## config.mk

```make
export PLATFORM = asap7
export DESIGN_NAME = pc_gen_unit
export DESIGN_NICKNAME = d
export VERILOG_FILES = /design/src/rtl/pc_gen_unit.sv
export SDC_FILE = /design/constraint.sdc
export NUM_CORES = 1
export LEC_CHECK = 0
export BUFFER_PORTS_ARGS = -buffer_cell BUFx2_ASAP7_75t_R
export CAP_MARGIN = 10
export CORE_MARGIN = 3
export CORE_UTILIZATION = 53
export CORNER = TC
export CTS_CLUSTER_SIZE = 10
export DETAILED_ROUTE_END_ITERATION = 10
export HOLD_SLACK_MARGIN = 2.0
export PLACE_DENSITY = 0.9
export SYNTH_ARGS = -nofsm -noshare
export SYNTH_HDL_FRONTEND = slang
export SYNTH_SLANG_ARGS = --single-unit
```

## constraint.sdc

```tcl
# times in ps, capacitances in fF
create_clock -name clk -period 590 [get_ports clk]
set_clock_uncertainty 10 [all_clocks]
set_input_delay 59 -clock clk [delete_from_list [all_inputs] [get_ports clk]]
set_output_delay 59 -clock clk [all_outputs]
set_load 1 [all_outputs]
```

## src/rtl/pc_gen_unit.sv

```systemverilog
// Program-counter generator: next-PC selection, RV32I branch evaluation,
// fetch handshake, stall, trap entry/return with saved EPC and misaligned-target traps.
module pc_gen_unit #(
  parameter int unsigned     XLEN         = 32,
  parameter logic [XLEN-1:0] RESET_VECTOR = XLEN'(32'h0000_0000),
  parameter logic [XLEN-1:0] TRAP_VECTOR  = XLEN'(32'h0000_0100),
  parameter int unsigned     IALIGN       = 4
) (
  input  logic            clk,
  input  logic            rst,
  input  logic [1:0]      pc_sel,
  input  logic [2:0]      branch_funct3,
  input  logic [XLEN-1:0] rs1_val,
  input  logic [XLEN-1:0] rs2_val,
  input  logic [XLEN-1:0] imm,
  input  logic            stall,
  input  logic            fetch_ready,
  input  logic            trap_req,
  input  logic            mret,
  output logic [XLEN-1:0] pc,
  output logic            fetch_valid,
  output logic [XLEN-1:0] link_addr,
  output logic            branch_taken,
  output logic            flush,
  output logic [XLEN-1:0] epc,
  output logic            misalign_exc
);

  localparam logic [XLEN-1:0] STEP       = XLEN'(IALIGN);
  localparam logic [XLEN-1:0] ALIGN_MASK = XLEN'(IALIGN - 1);

  localparam logic [1:0] SEL_SEQ  = 2'b00;
  localparam logic [1:0] SEL_BR   = 2'b01;
  localparam logic [1:0] SEL_JALR = 2'b11;

  typedef enum logic [1:0] {
    ST_BOOT   = 2'd0,
    ST_RUN    = 2'd1,
    ST_BUBBLE = 2'd2
  } state_t;

  state_t          r_state;
  state_t          w_state_nxt;
  logic [XLEN-1:0] r_pc;
  logic [XLEN-1:0] r_epc;
  logic            r_flush;
  logic            r_misalign;
  logic            r_fetch_valid;

  logic [XLEN-1:0] w_pc_nxt;
  logic [XLEN-1:0] w_epc_nxt;
  logic            w_flush_nxt;
  logic            w_misalign_nxt;

  logic [XLEN-1:0] w_jalr_sum;
  logic [XLEN-1:0] w_tgt;
  logic            w_cond;
  logic            w_taken;
  logic            w_misaligned;
  logic            w_advance;

  // Branch condition from the raw operands (no zero flag needed)
  always_comb begin
    w_cond = 1'b0;
    unique case (branch_funct3)
      3'b000:  w_cond = (rs1_val == rs2_val);
      3'b001:  w_cond = (rs1_val != rs2_val);
      3'b100:  w_cond = ($signed(rs1_val) <  $signed(rs2_val));
      3'b101:  w_cond = ($signed(rs1_val) >= $signed(rs2_val));
      3'b110:  w_cond = (rs1_val <  rs2_val);
      3'b111:  w_cond = (rs1_val >= rs2_val);
      default: w_cond = 1'b0;
    endcase
  end

  assign w_taken      = ((pc_sel == SEL_BR) && w_cond) || pc_sel[1];
  assign w_jalr_sum   = rs1_val + imm;
  assign w_tgt        = (pc_sel == SEL_JALR) ? (w_jalr_sum & ~XLEN'(1)) : (r_pc + imm);
  assign w_misaligned = |(w_tgt & ALIGN_MASK);
  assign w_advance    = (r_state == ST_RUN) && fetch_ready && !stall;

  // Next-state and next-PC selection in priority order
  always_comb begin
    w_state_nxt    = r_state;
    w_pc_nxt       = r_pc;
    w_epc_nxt      = r_epc;
    w_flush_nxt    = 1'b0;
    w_misalign_nxt = 1'b0;
    unique case (r_state)
      ST_BOOT, ST_BUBBLE: w_state_nxt = ST_RUN;
      ST_RUN: begin
        if (trap_req) begin
          w_epc_nxt   = r_pc;
          w_pc_nxt    = TRAP_VECTOR;
          w_flush_nxt = 1'b1;
          w_state_nxt = ST_BUBBLE;
        end else if (mret) begin
          w_pc_nxt    = r_epc;
          w_flush_nxt = 1'b1;
        end else if (w_advance && w_taken && w_misaligned) begin
          w_epc_nxt      = r_pc;
          w_pc_nxt       = TRAP_VECTOR;
          w_flush_nxt    = 1'b1;
          w_misalign_nxt = 1'b1;
          w_state_nxt    = ST_BUBBLE;
        end else if (w_advance && w_taken) begin
          w_pc_nxt    = w_tgt;
          w_flush_nxt = 1'b1;
        end else if (w_advance) begin
          w_pc_nxt = r_pc + STEP;
        end
      end
      default: w_state_nxt = ST_BOOT;
    endcase
  end

  always_ff @(posedge clk) begin
    if (rst) begin
      r_state       <= ST_BOOT;
      r_pc          <= RESET_VECTOR;
      r_epc         <= '0;
      r_flush       <= 1'b0;
      r_misalign    <= 1'b0;
      r_fetch_valid <= 1'b0;
    end else begin
      r_state       <= w_state_nxt;
      r_pc          <= w_pc_nxt;
      r_epc         <= w_epc_nxt;
      r_flush       <= w_flush_nxt;
      r_misalign    <= w_misalign_nxt;
      r_fetch_valid <= (w_state_nxt == ST_RUN);
    end
  end

  assign pc           = r_pc;
  assign epc          = r_epc;
  assign flush        = r_flush;
  assign misalign_exc = r_misalign;
  assign fetch_valid  = r_fetch_valid;
  assign link_addr    = r_pc + STEP;
  assign branch_taken = w_taken;

endmodule
```

==> summary.md, run 1 <==
The layer flagged by global routing as most heavily used is M3. The top flip-flop cell by instance count after synthesis is DFFHQNx1. From bottom edge to top edge, the die measures 22.4 microns.

The final core utilization came out at 61.3%. The logs give 3 for the CTS H-tree depth and 5.26% for the global routing usage on M4. Most common cell in the netlist: INVx1. The later pin in the worst-skew pair is clocked with a latency of 67 ps. Counting distinct cell types in the post-synthesis netlist gives 40. For the number of slew-limit violations in the final report, the log shows 0. The critical path in this run is classified as register to output pin. Summing the sequential cell areas from Yosys gives 13.9% of the chip area.

The logs give 9 for the clock buffer count from CTS and 1.65 GHz for the achievable clock frequency. Using the TritonRoute via totals, the vias-per-cell ratio works out to 7.98. For the critical path data required time, the log shows 521 ps. Measured along the x axis, the die boundary spans 22.4 microns.

The tools report the number of antenna diodes as 0. The number of global-route vias before repair came out at 11100. Across the run, the number of max-cap violations was 0.

The final reports fail on setup timing. The synthesized design spends more area on one cell type than any other, namely DFFHQNx1. In this run, the number of DRC markers left after iteration 0 of detailed routing was 367. The area of the placeable core is 261 sq um, and the worst-margin pin slew is 233 ps.

After layout, the minimum clock period comes to 605 ps. After synthesis, the share of flip-flops with an asynchronous set or reset is 0%. The tools report the multi-input gate area in the final layout as 110 sq um. The number of hold-repair buffers added at the cts stage was 0; the total negative slack for setup checks was -49.3 ps.

For this run, global-route usage on M3 was measured as 18.8%. Power density normalized to cell area: 3630 nW/um^2. The tools report the clock tree root driver cell as BUFx4.

Prior to clock tree synthesis, the placed netlist has a worst setup slack of 11.0 ps. The signal on the critical path passes through OR4x1 > OR5x1 > OR5x1 > OR3x1 > OR2x2 > OR4x1 > OR3x1 > OR5x1 > OR3x1 > XNOR2x2 > BUFx3. The number of top-level pins was 207.

The initial standard-cell utilization of the core came out at 54.7%. After detailed routing, the average wire length per cell comes to 2.64 microns. The routed layout has 12300 vias. Counting every net in the synthesized netlist gives 1359. The area of the die was 502 sq um. After legalization and detailed placement, the total HPWL measured 3.44 mm. STA puts the critical path data arrival time at 536 ps. The global routing usage summed across all routing layers came out at 9.20%. The floorplan has 59 rows. The number of standard cells in the layout, taps in and fillers out was 1538; the area of all sequential standard cells was 19.8 sq um.

The clock-pin slew on the worst setup and hold paths is 27 ps, and the synthesized netlist cell count is 1248. The number of fillers in the final layout is 1369, and the number of buffers added on ports is 206. The logs give 1 for the synthesis warning total and 27.2% for the worst-case headroom to the max-slew limit. The ratio of cells with drive above 1 in the final layout came out at 56.4%. The worst setup path is captured at an output pin. The tools report the number of instances in the placed design as 1509. The worst ir drop on vdd is 0.00214 V, and the largest net degree at the start of global routing is 56. The commonest cells after synthesis are 140 x INVx1, 122 x AO21x1, 115 x XNOR2x2. The first global-routing pass estimated 5.97 mm of wire. The tightest min-delay check is of the input port to register type.

For the layout net count, the log shows 1526. The layout overhead on the synthesized area is 12.1%. Of all nets on the critical path, the largest fanout is 3.

Setup repair after global routing could not meet its margin everywhere. The clock passes through at most 2 buffers. The stage delay of the slowest cell on the critical path works out to 56 ps.

The largest individual stage delay along the critical path comes from the cell DFFHQNx1. The total congestion overflow is 0, and the synthesized flop and latch total is 68. TritonCTS built the clock tree. The setup slack of the critical path after layout is -14.8 ps. For this run, global-route usage on M2 was measured as 17.5%. The run finished, with violations left. The number of hold violations in the final report was 0. For the DRC violations left, the log shows 0.

Portion of synthesized cell area occupied by the leading cell type: 13.9%. The final RePlAce weighted congestion is 0.614. In the post-synthesis netlist, the biggest area contributors are DFFHQNx1 14%, XNOR2x2 13%, AO21x1 7.5%, OA211x2 7.0%, AND2x2 6.8%.

For this design the static power due to leakage is 142 nW. The final cycle utilization of the critical path is 103%. In this run the remaining antenna-violating nets after routing total 0.

The routed design has 4.06 mm of wire. The clock sink count was 68; the count of TritonRoute iterations in the first routing pass was 4. The netlist area before placement was 142 sq um; the synthesized area divided by synthesized cell count was 0.114 sq um. Setup violations remaining at the end of the flow were counted as 5. STA classifies the critical path startpoint as a register.
what timing repair did:
| action | in CTS | in global routing |
|---|---|---|
| setup buffers | 7 | 6 |
| pin swaps | 10 | 3 |
| resized for setup | 4 | 1 |
| endpoints found under the setup margin | 6 | 6 |
path summary, 6_finish.rpt:
check                                start            end  slack, ps  cells past startpoint
worst max register to register       pc[0]         pc[31]         26                     16
worst min-delay path              trap_req         pc[23]         19                      3
worst min register to register  r_state[0]     r_state[0]         54                      1
worst max-delay path                 pc[5]  link_addr[31]        -15                     11
placed cells by master, fill, tap and decap left out, drive strengths merged, types with 3 or more instances in the layout:
cell type / synthesis / final
AND2: 110 / 110
AND3: 42 / 42
AND4: 10 / 10
AND5: 4 / 4
AO21: 122 / 122
AO22: 15 / 15
AO221: 16 / 16
AO31: 8 / 8
AO32: 20 / 20
AOI21: 20 / 20
AOI211: 3 / 3
AOI22: 3 / 3
BUF: 96 / 263
DFFHQN: 68 / 68
FA: 4 / 4
INV: 140 / 145
MAJ: 55 / 55
NAND2: 57 / 57
NOR2: 18 / 18
NOR3: 3 / 3
OA21: 45 / 45
OA211: 85 / 85
OA22: 6 / 6
OA31: 10 / 10
OA33: 3 / 3
OAI21: 19 / 19
OR2: 37 / 37
OR3: 37 / 37
OR4: 6 / 6
OR5: 6 / 6
XNOR2: 116 / 116
XOR2: 54 / 54
through the flow:
stage / cell area, sq um / hold slack, ps / power [mW]
finish: 160 / 18.5 / 0.581
CTS: 159 / 18.6 / 0.578
global route: 160 / 18.7 / 0.597
detailed placement: 157 / 53.8 / 0.488
global placement: 157 / 53.3 / 0.484
floorplan: 143 / 50.9 / 0.428
metal layers:
layer,share of wire (%),up-vias,wire (microns)
M5,6.1,2,248
M1,-,4647,-
M2,30,6526,1220
M6,0,0,0
M4,16,142,655
M7,0,-,0
M3,48,963,1940
sequential cells by signal (all words and copies together) (netlist names):
| signal | cells |
|---|---|
| epc | 32 |
| flush | 1 |
| misalign_exc | 1 |
| pc | 32 |
| r_state | 2 |
where the power goes:
| group | total (mW) | switching, mW | internal [mW] |
|---|---|---|---|
| combinational | 0.327 | 0.150 | 0.177 |
| clock | 0.0953 | 0.0550 | 0.0403 |
| sequential | 0.158 | 0.00881 | 0.149 |
worst max-delay path: cells and delay by family (launching register included):
kind | cells | cell delay [ps]
XOR/XNOR | 1 | 31
buffers and inverters | 1 | 18
AND/OR/NAND/NOR | 9 | 366
flip-flops | 1 | 56
cell families (layout without fill, tap and decap cells):
logic type | after synthesis | in the layout | share of synthesized area [%]
AOI/OAI and AO/OA | 384 | 384 | 31.2
xor gates and xnor gates | 170 | 170 | 19.1
adders and majority gates | 59 | 59 | 5.64
buffers and inverters | 236 | 408 | 9.21
DFF | 68 | 68 | 13.9
and+or+nand+nor | 331 | 331 | 20.9
cell type report:
| cell class | instances | area share (%) |
|---|---|---|
| clock buffers | 11 | 0.749 |
| clock inverters | 5 | 0.265 |
| inverters | 140 | 3.83 |
| multi-input cells | 944 | 68.6 |
| flip-flops and latches | 68 | 12.4 |
| well taps | 118 | 2.15 |
| repair buffers | 252 | 12.0 |
(Power assumes the default switching activity.)
==> run 2: changes to the inputs <==
PLACE_DENSITY = 0.81   (was 0.9)
==> summary.md, run 2 (synthesis gave the netlist of run 1 again) <==
The run gives 68 (unchanged) as the clock sink count. The first-iteration detailed-routing DRC count was 255 (was 367). The number of hold-repair buffers added at the cts stage was 0 (unchanged). The path type of the worst min-delay path was input port to register (unchanged). The total number of placement rows was 59 (unchanged).

For the final core utilization, the log shows 61.2% (was 61.3%). The max-capacitance violation count was 0 (unchanged); the critical path data required time was 521 ps (about the same). The clock period minus worst slack is 606 ps (was 605 ps), and the CTS H-tree depth is 3 (unchanged). The number of cells on the worst hold path works out to 3 (unchanged). The kind of start point of the critical path is a register (unchanged). Ratio of cells with drive above 1 in the final layout: 56.3% (was 56.4%). The number of buffer and inverter instances along the worst setup path works out to 1 (unchanged). The wire length of the first global-routing pass came out at 6.09 mm (was 5.97 mm). The setup slack of the critical path after layout is -16.3 ps (was -14.8 ps). The count of TritonRoute iterations in the first routing pass was 4 (unchanged). Worst-margin pin slew: 175 ps (was 233 ps).

The run gives 3.48 mm (was 3.44 mm) as the placed wire-length estimate after detailed placement. The run gives 11000 (was 11100) as the number of global-route vias before repair. The slowest stage cell on the critical path is DFFHQNx1 (unchanged).

TritonCTS built the clock tree. The initial standard-cell utilization of the core is 54.7% (unchanged). The logs give 261 sq um (unchanged) for the area of the placeable core and 1533 (was 1538) for the number of standard cells in the layout, taps in and fillers out. The endpoint of the lowest-slack register-to-register path is pc[30] (was pc[31]). Largest delay contributor family on the critical path: simple AND/OR/NAND/NOR gates (unchanged). The logs give 0 (unchanged) for the remaining number of nets flagged by the antenna check after routing and 142 nW (about the same) for the leakage dissipation. Setup repair after global routing could not meet its margin everywhere.

The most frequent standard cell in the layout excluding fill and tap cells was BUFx2 (unchanged). The worst ir drop on vdd was 0.00260 V (was 0.00214 V). The critical path capture point type was an output pin (unchanged). Number of antenna diodes: 0 (unchanged). The startpoint of the lowest-slack register-to-register path was pc[0] (unchanged).

Stage delay of the slowest cell on the critical path: 56 ps (about the same). The tools report the clock tree root driver cell as BUFx4 (unchanged). Failing checks: setup timing (unchanged).

The final cycle utilization of the critical path is 103% (about the same), and the clock buffer count from CTS is 9 (unchanged). Number of slew-limit violations in the final report: 0 (unchanged). Area of the die: 502 sq um (unchanged). The final routed wire length divided by cell count is 2.72 microns (was 2.64 microns), and the achievable clock frequency is 1.65 GHz (about the same). The power density normalized to cell area came out at 3720 nW/um^2 (was 3630 nW/um^2). The via count was 12200 (was 12300); the layout overhead on the synthesized area was 12.0% (was 12.1%). The worst path arrival time came out at 537 ps (was 536 ps). The vias per cell is 7.98 (about the same). The final RePlAce weighted congestion was 0.616 (was 0.614). Critical Path, Cell by Cell: OR4x1 > OR5x1 > OR5x1 > OR3x1 > OR2x2 > OR4x1 > OR3x1 > OR5x1 > OR3x1 > XNOR2x2 > BUFx3 (unchanged). The run gives 1508 (was 1509) as the number of instances in the placed design. The worst-case headroom to the max-slew limit was 45.3% (was 27.2%). The total congestion overflow is 0 (unchanged), and the insertion delay to the later sink of the worst-skew pair is 64 ps (was 67 ps).

The setup slack on the worst flop-to-flop path is 19 ps (was 26 ps), and the DRC violations left is 0 (unchanged). The run gives 2 (unchanged) as the deepest clock path buffer count. The critical-path maximum fanout works out to 3 (unchanged). The tools report the largest net degree at the start of global routing as 57 (was 56). The clock-pin slew on the worst setup and hold paths came out at 23 ps (was 27 ps). Most used cells in the layout excluding fill and tap cells: 204 x BUFx2, 139 x INVx1, 122 x AO21x1 (was 202 x BUFx2, 140 x INVx1, 122 x AO21x1). The number of buffers added on ports is 206 (unchanged). The die height was 22.4 microns (unchanged); the number of hold violations in the final report was 0 (unchanged). The run gives 1521 (was 1526) as the layout net count. The run finished, with violations left. The final hold slack is 21.7 ps (was 18.5 ps), and the worst-case reg-to-reg path depth is 16 (unchanged). For the number of fillers in the final layout, the log shows 1481 (was 1369).

The worst min-delay path endpoint is pc[12] (was pc[23]). Kind of critical path: register to output pin (unchanged). The number of top-level pins is 207 (unchanged), and the global routing usage summed across all routing layers is 9.48% (was 9.20%).

For the aggregate routed wire length, the log shows 4.17 mm (was 4.06 mm). The chip width was 22.4 microns (unchanged). The startpoint of the worst hold path is trap_req (unchanged). The setup violation total in the final timing report came out at 3 (was 5).
==> run 2: cell count changes in the layout (fill, tap and decap cells not counted), sizes merged <==
cell,delta
BUF,-2
INV,-3
==> run 2: final cells by class <==
class | count | area [sq um] | area share (%)
clock inverters | 2 | 0.146 | 0.0913
multi-input cells | 944 | 110 | 68.6
clock buffers | 14 | 1.82 | 1.14
repair buffers | 247 | 18.7 | 11.7
flip-flops and latches | 68 | 19.8 | 12.4
well taps | 118 | 3.44 | 2.16
inverters | 140 | 6.14 | 3.85
==> run 2: worst register-to-register path, stage delays in order, from the launching register on <==
cell	delay (ps)
DFFHQNx1	66
INVx2	20
NAND2x1	15
FAx1	47
OR2x2	38
AOI221x1	23
OR3x1	42
AOI211x1	34
NOR3x1	30
OA211x2	39
OR4x1	37
OA211x2	37
XNOR2x2	26
AND2x2	21
OR3x1	31
AO31x2	21
AO221x1	28
==> run 2: worst max path at each step <==
| stage | start | endpoint | cells past startpoint |
|---|---|---|---|
| 2_1_floorplan | pc[5] | pc[31] | 13 |
| 3_3_place_gp | rs1_val[0] | pc[19] | 18 |
| 3_5_place_dp | rs1_val[0] | pc[31] | 18 |
| 4_1_cts | pc[5] | link_addr[31] | 11 |
| 5_1_grt | pc[5] | link_addr[31] | 11 |
| 6_report | pc[5] | link_addr[31] | 11 |
==> run 2: timing repair <==
| action | 4_1_cts | 5_1_grt |
|---|---|---|
| endpoints found under the setup margin | 4 | 6 |
| gates resized for setup | 2 | 3 |
| setup buffers | 2 | 7 |
| pin swaps | 10 | 4 |
==> run 2: power breakdown <==
part	leakage (nW)	internal, mW	switching (mW)
Combinational	124	0.177	0.150
Sequential	15.2	0.149	0.00898
Clock	2.52	0.0589	0.0508
Total	142	0.385	0.209
==> run 2: metal layers <==
metal  GRT usage, %  wire length (microns)  up-vias
M6                0                      0        0
M2             18.0                   1310     6594
M3             19.3                   1970      852
M7                0                      0        -
M5             3.94                    287        0
M1                -                      -     4637
M4             4.95                    603      154
==> run 2: per-stage QoR <==
step | worst slack [ps] | power [mW] | setup TNS [ps] | instance area (sq um)
6_report | -16.3 | 0.595 | -26.7 | 160
5_1_grt | -28.2 | 0.612 | -65.8 | 160
4_1_cts | -21.1 | 0.593 | -30.4 | 159
3_5_place_dp | 9.56 | 0.488 | 0 | 157
3_3_place_gp | 11.7 | 0.486 | 0 | 157
2_1_floorplan | -11.8 | 0.428 | -15.6 | 143
==> run 3: changes to the inputs <==
GPL_TIMING_DRIVEN = 0   (was not set)
==> summary.md, run 3 (synthesis gave the netlist of run 1 again) <==
The worst ir drop on vdd came out at 0.00224 V (was 0.00260 V). The final cycle utilization of the critical path came out at 108% (was 103%). The first element of the critical path was pc[5] (unchanged).

The logs give -46.3 ps (was -16.3 ps) for the setup slack of the critical path after layout and 567 ps (was 537 ps) for the worst path arrival time. The leakage dissipation was 146 nW (was 142 nW); the worst-margin pin slew was 99.3 ps (was 175 ps). The run gives 68 (unchanged) as the clock sink count. The clock buffer count from CTS is 9 (unchanged), and the deepest clock path buffer count is 2 (unchanged).

Path type of the worst min-delay path: input port to register (unchanged). The tools report the remaining number of nets flagged by the antenna check after routing as 0 (unchanged). For the placed wire-length estimate after detailed placement, the log shows 3.68 mm (was 3.48 mm). The flow ran to the end, but the final reports show violations. TritonCTS built the clock tree. The die height works out to 22.4 microns (unchanged). The via count was 12500 (was 12200). Setup repair after global routing could not meet its margin everywhere.

Largest delay contributor family on the critical path: simple AND/OR/NAND/NOR gates (unchanged). The startpoint of the lowest-slack register-to-register path was pc[5] (was pc[0]). The number of antenna diodes is 0 (unchanged). The most frequent standard cell in the layout excluding fill and tap cells is BUFx2 (unchanged). The final routed wire length divided by cell count was 2.78 microns (was 2.72 microns); the aggregate routed wire length was 4.36 mm (was 4.17 mm). The slowest stage cell on the critical path was OR5x1 (was DFFHQNx1).

Area of the placeable core: 261 sq um (unchanged). The clock tree root driver cell is BUFx4 (unchanged). The layout net count was 1557 (was 1521); the chip width was 22.4 microns (unchanged). The kind of critical path is register to output pin (unchanged).

The power density normalized to cell area is 3800 nW/um^2 (was 3720 nW/um^2), and the CTS H-tree depth is 3 (unchanged). The stage delay of the slowest cell on the critical path works out to 58 ps (was 56 ps). The run gives 274 (was 255) as the first-iteration detailed-routing DRC count. The number of top-level pins came out at 207 (unchanged). The critical-path maximum fanout came out at 3 (unchanged). The critical path capture point type was an output pin (unchanged).

The number of hold-repair buffers added at the cts stage came out at 0 (unchanged). The ratio of cells with drive above 1 in the final layout was 57.3% (was 56.3%). The sum of internal, switching and leakage power was 619 uW (was 595 uW).

Number of buffer and inverter instances along the worst setup path: 2 (was 1). Critical Path, Cell by Cell: BUFx3 > OR4x1 > OR5x1 > OR5x1 > OR3x1 > OR2x2 > OR4x1 > OR3x1 > OR5x1 > OR3x1 > XNOR2x2 > BUFx3 (was OR4x1 > OR5x1 > OR5x1 > OR3x1 > OR2x2 > OR4x1 > OR3x1 > OR5x1 > OR3x1 > XNOR2x2 > BUFx3). The layout overhead on the synthesized area is 14.3% (was 12.0%), and the number of buffers added on ports is 166 (was 206). Initial standard-cell utilization of the core: 54.7% (unchanged). The kind of start point of the critical path was a register (unchanged).

The tools report the number of global-route vias before repair as 11200 (was 11000). The run gives 1569 (was 1533) as the number of standard cells in the layout, taps in and fillers out. For the setup violation total in the final timing report, the log shows 9 (was 3). The last element of the critical path is link_addr[31] (unchanged). The setup slack on the worst flop-to-flop path was -0.7 ps (was 19 ps); the critical path data required time was 521 ps (about the same). Total number of placement rows: 59 (unchanged). The area of the die is 502 sq um (unchanged). The logs give 6.32 mm (was 6.09 mm) for the wire length of the first global-routing pass and 1532 (was 1508) for the number of instances in the placed design. Worst-case reg-to-reg path depth: 16 (unchanged). Insertion delay to the later sink of the worst-skew pair: 65 ps (was 64 ps).

The global routing usage summed across all routing layers is 9.91% (was 9.48%). Failing checks: setup timing (unchanged). The vias per cell is 7.93 (was 7.98).

Most used cells in the layout excluding fill and tap cells: 252 x BUFx2, 140 x INVx1, 122 x AO21x1 (was 204 x BUFx2, 139 x INVx1, 122 x AO21x1). Largest net degree at the start of global routing: 12 (was 57). The clock period minus worst slack is 636 ps (was 606 ps), and the number of slew-limit violations in the final report is 0 (unchanged). The max-capacitance violation count is 0 (unchanged), and the logic depth of the worst setup path including buffers is 12 (was 11). The achievable clock frequency was 1.57 GHz (was 1.65 GHz). DRC violations left: 0 (unchanged).

The total congestion overflow came out at 0 (unchanged). The endpoint of the lowest-slack register-to-register path is pc[28] (was pc[30]). The run gives 69.0% (was 45.3%) as the worst-case headroom to the max-slew limit. Clock-pin slew on the worst setup and hold paths: 23 ps (about the same). For the final RePlAce weighted congestion, the log shows 0.603 (was 0.616). The startpoint of the worst hold path was rst (was trap_req). The count of TritonRoute iterations in the first routing pass is 4 (unchanged), and the number of hold violations in the final report is 0 (unchanged).
run 3: cell count changes in the layout (fill, tap and decap cells not counted), sizes merged:
cell,before,now
INV,142,140
BUF,261,299
run 3: layout make-up:
class                           count  area, sq um
Sequential cell                    68         19.8
Tap cell                          118         3.44
Timing Repair Buffer              187         14.3
Fill cell                        1451         97.9
Buffer                             96         7.10
Inverter                          140         6.12
Clock buffer                       16         2.36
Multi-Input combinational cell    944          110
run 3: power breakdown:
| group | internal [mW] | switching (mW) | leakage [nW] |
|---|---|---|---|
| sequential | 0.149 | 0.00580 | 15.2 |
| clock | 0.0771 | 0.0505 | 3.22 |
| combinational | 0.180 | 0.156 | 128 |
| total | 0.406 | 0.212 | 146 |
run 3: routing by layer:
layer	vias to the layer above	wire length (microns)	track usage, %
M1	4709	-	-
M4	145	700	5.55
M5	4	252	3.41
M7	-	0	0
M3	938	2000	19.5
M6	0	5	0.119
M2	6654	1400	19.8
run 3: worst register-to-register path, stage delays in order, from the launching register on:
cell and delay [ps]:
DFFHQNx1 51, BUFx3 21, OR4x1 43, OR5x1 58
OR5x1 56, OR3x1 36, OR2x2 27, OR4x1 42
OR3x1 36, BUFx3 23, OR3x1 32, OR2x2 28
XNOR2x1 22, BUFx3 22, OR2x2 22, OA211x2 35
OA21x2 24
run 3: worst min-delay path by stage:
stage	endpoint	slack, ps	cells after the start
2_1_floorplan	r_state[0]	51	1
3_5_place_dp	r_state[0]	52	1
4_1_cts	pc[12]	20	3
3_3_place_gp	r_state[0]	52	1
6_report	misalign_exc	22	3
5_1_grt	misalign_exc	20	3
run 3: timing repair:
item,4_1_cts,5_1_grt
pin swaps,10,9
resized for setup,13,6
setup buffers,16,6
endpoints found under the setup margin,12,9
run 3: through the flow:
step	hold slack (ps)	util, %	instance area, sq um	TNS [ps]	setup slack [ps]
after floorplan	50.9	-	143	-15.6	-11.8
after global placement	52.0	60.6	158	-421	-51.7
after detailed placement	52.2	60.6	158	-510	-54.3
after CTS	20.3	62.2	162	-189	-47.8
after global routing	19.7	62.5	163	-344	-56.4
final	22.3	62.5	163	-251	-46.3
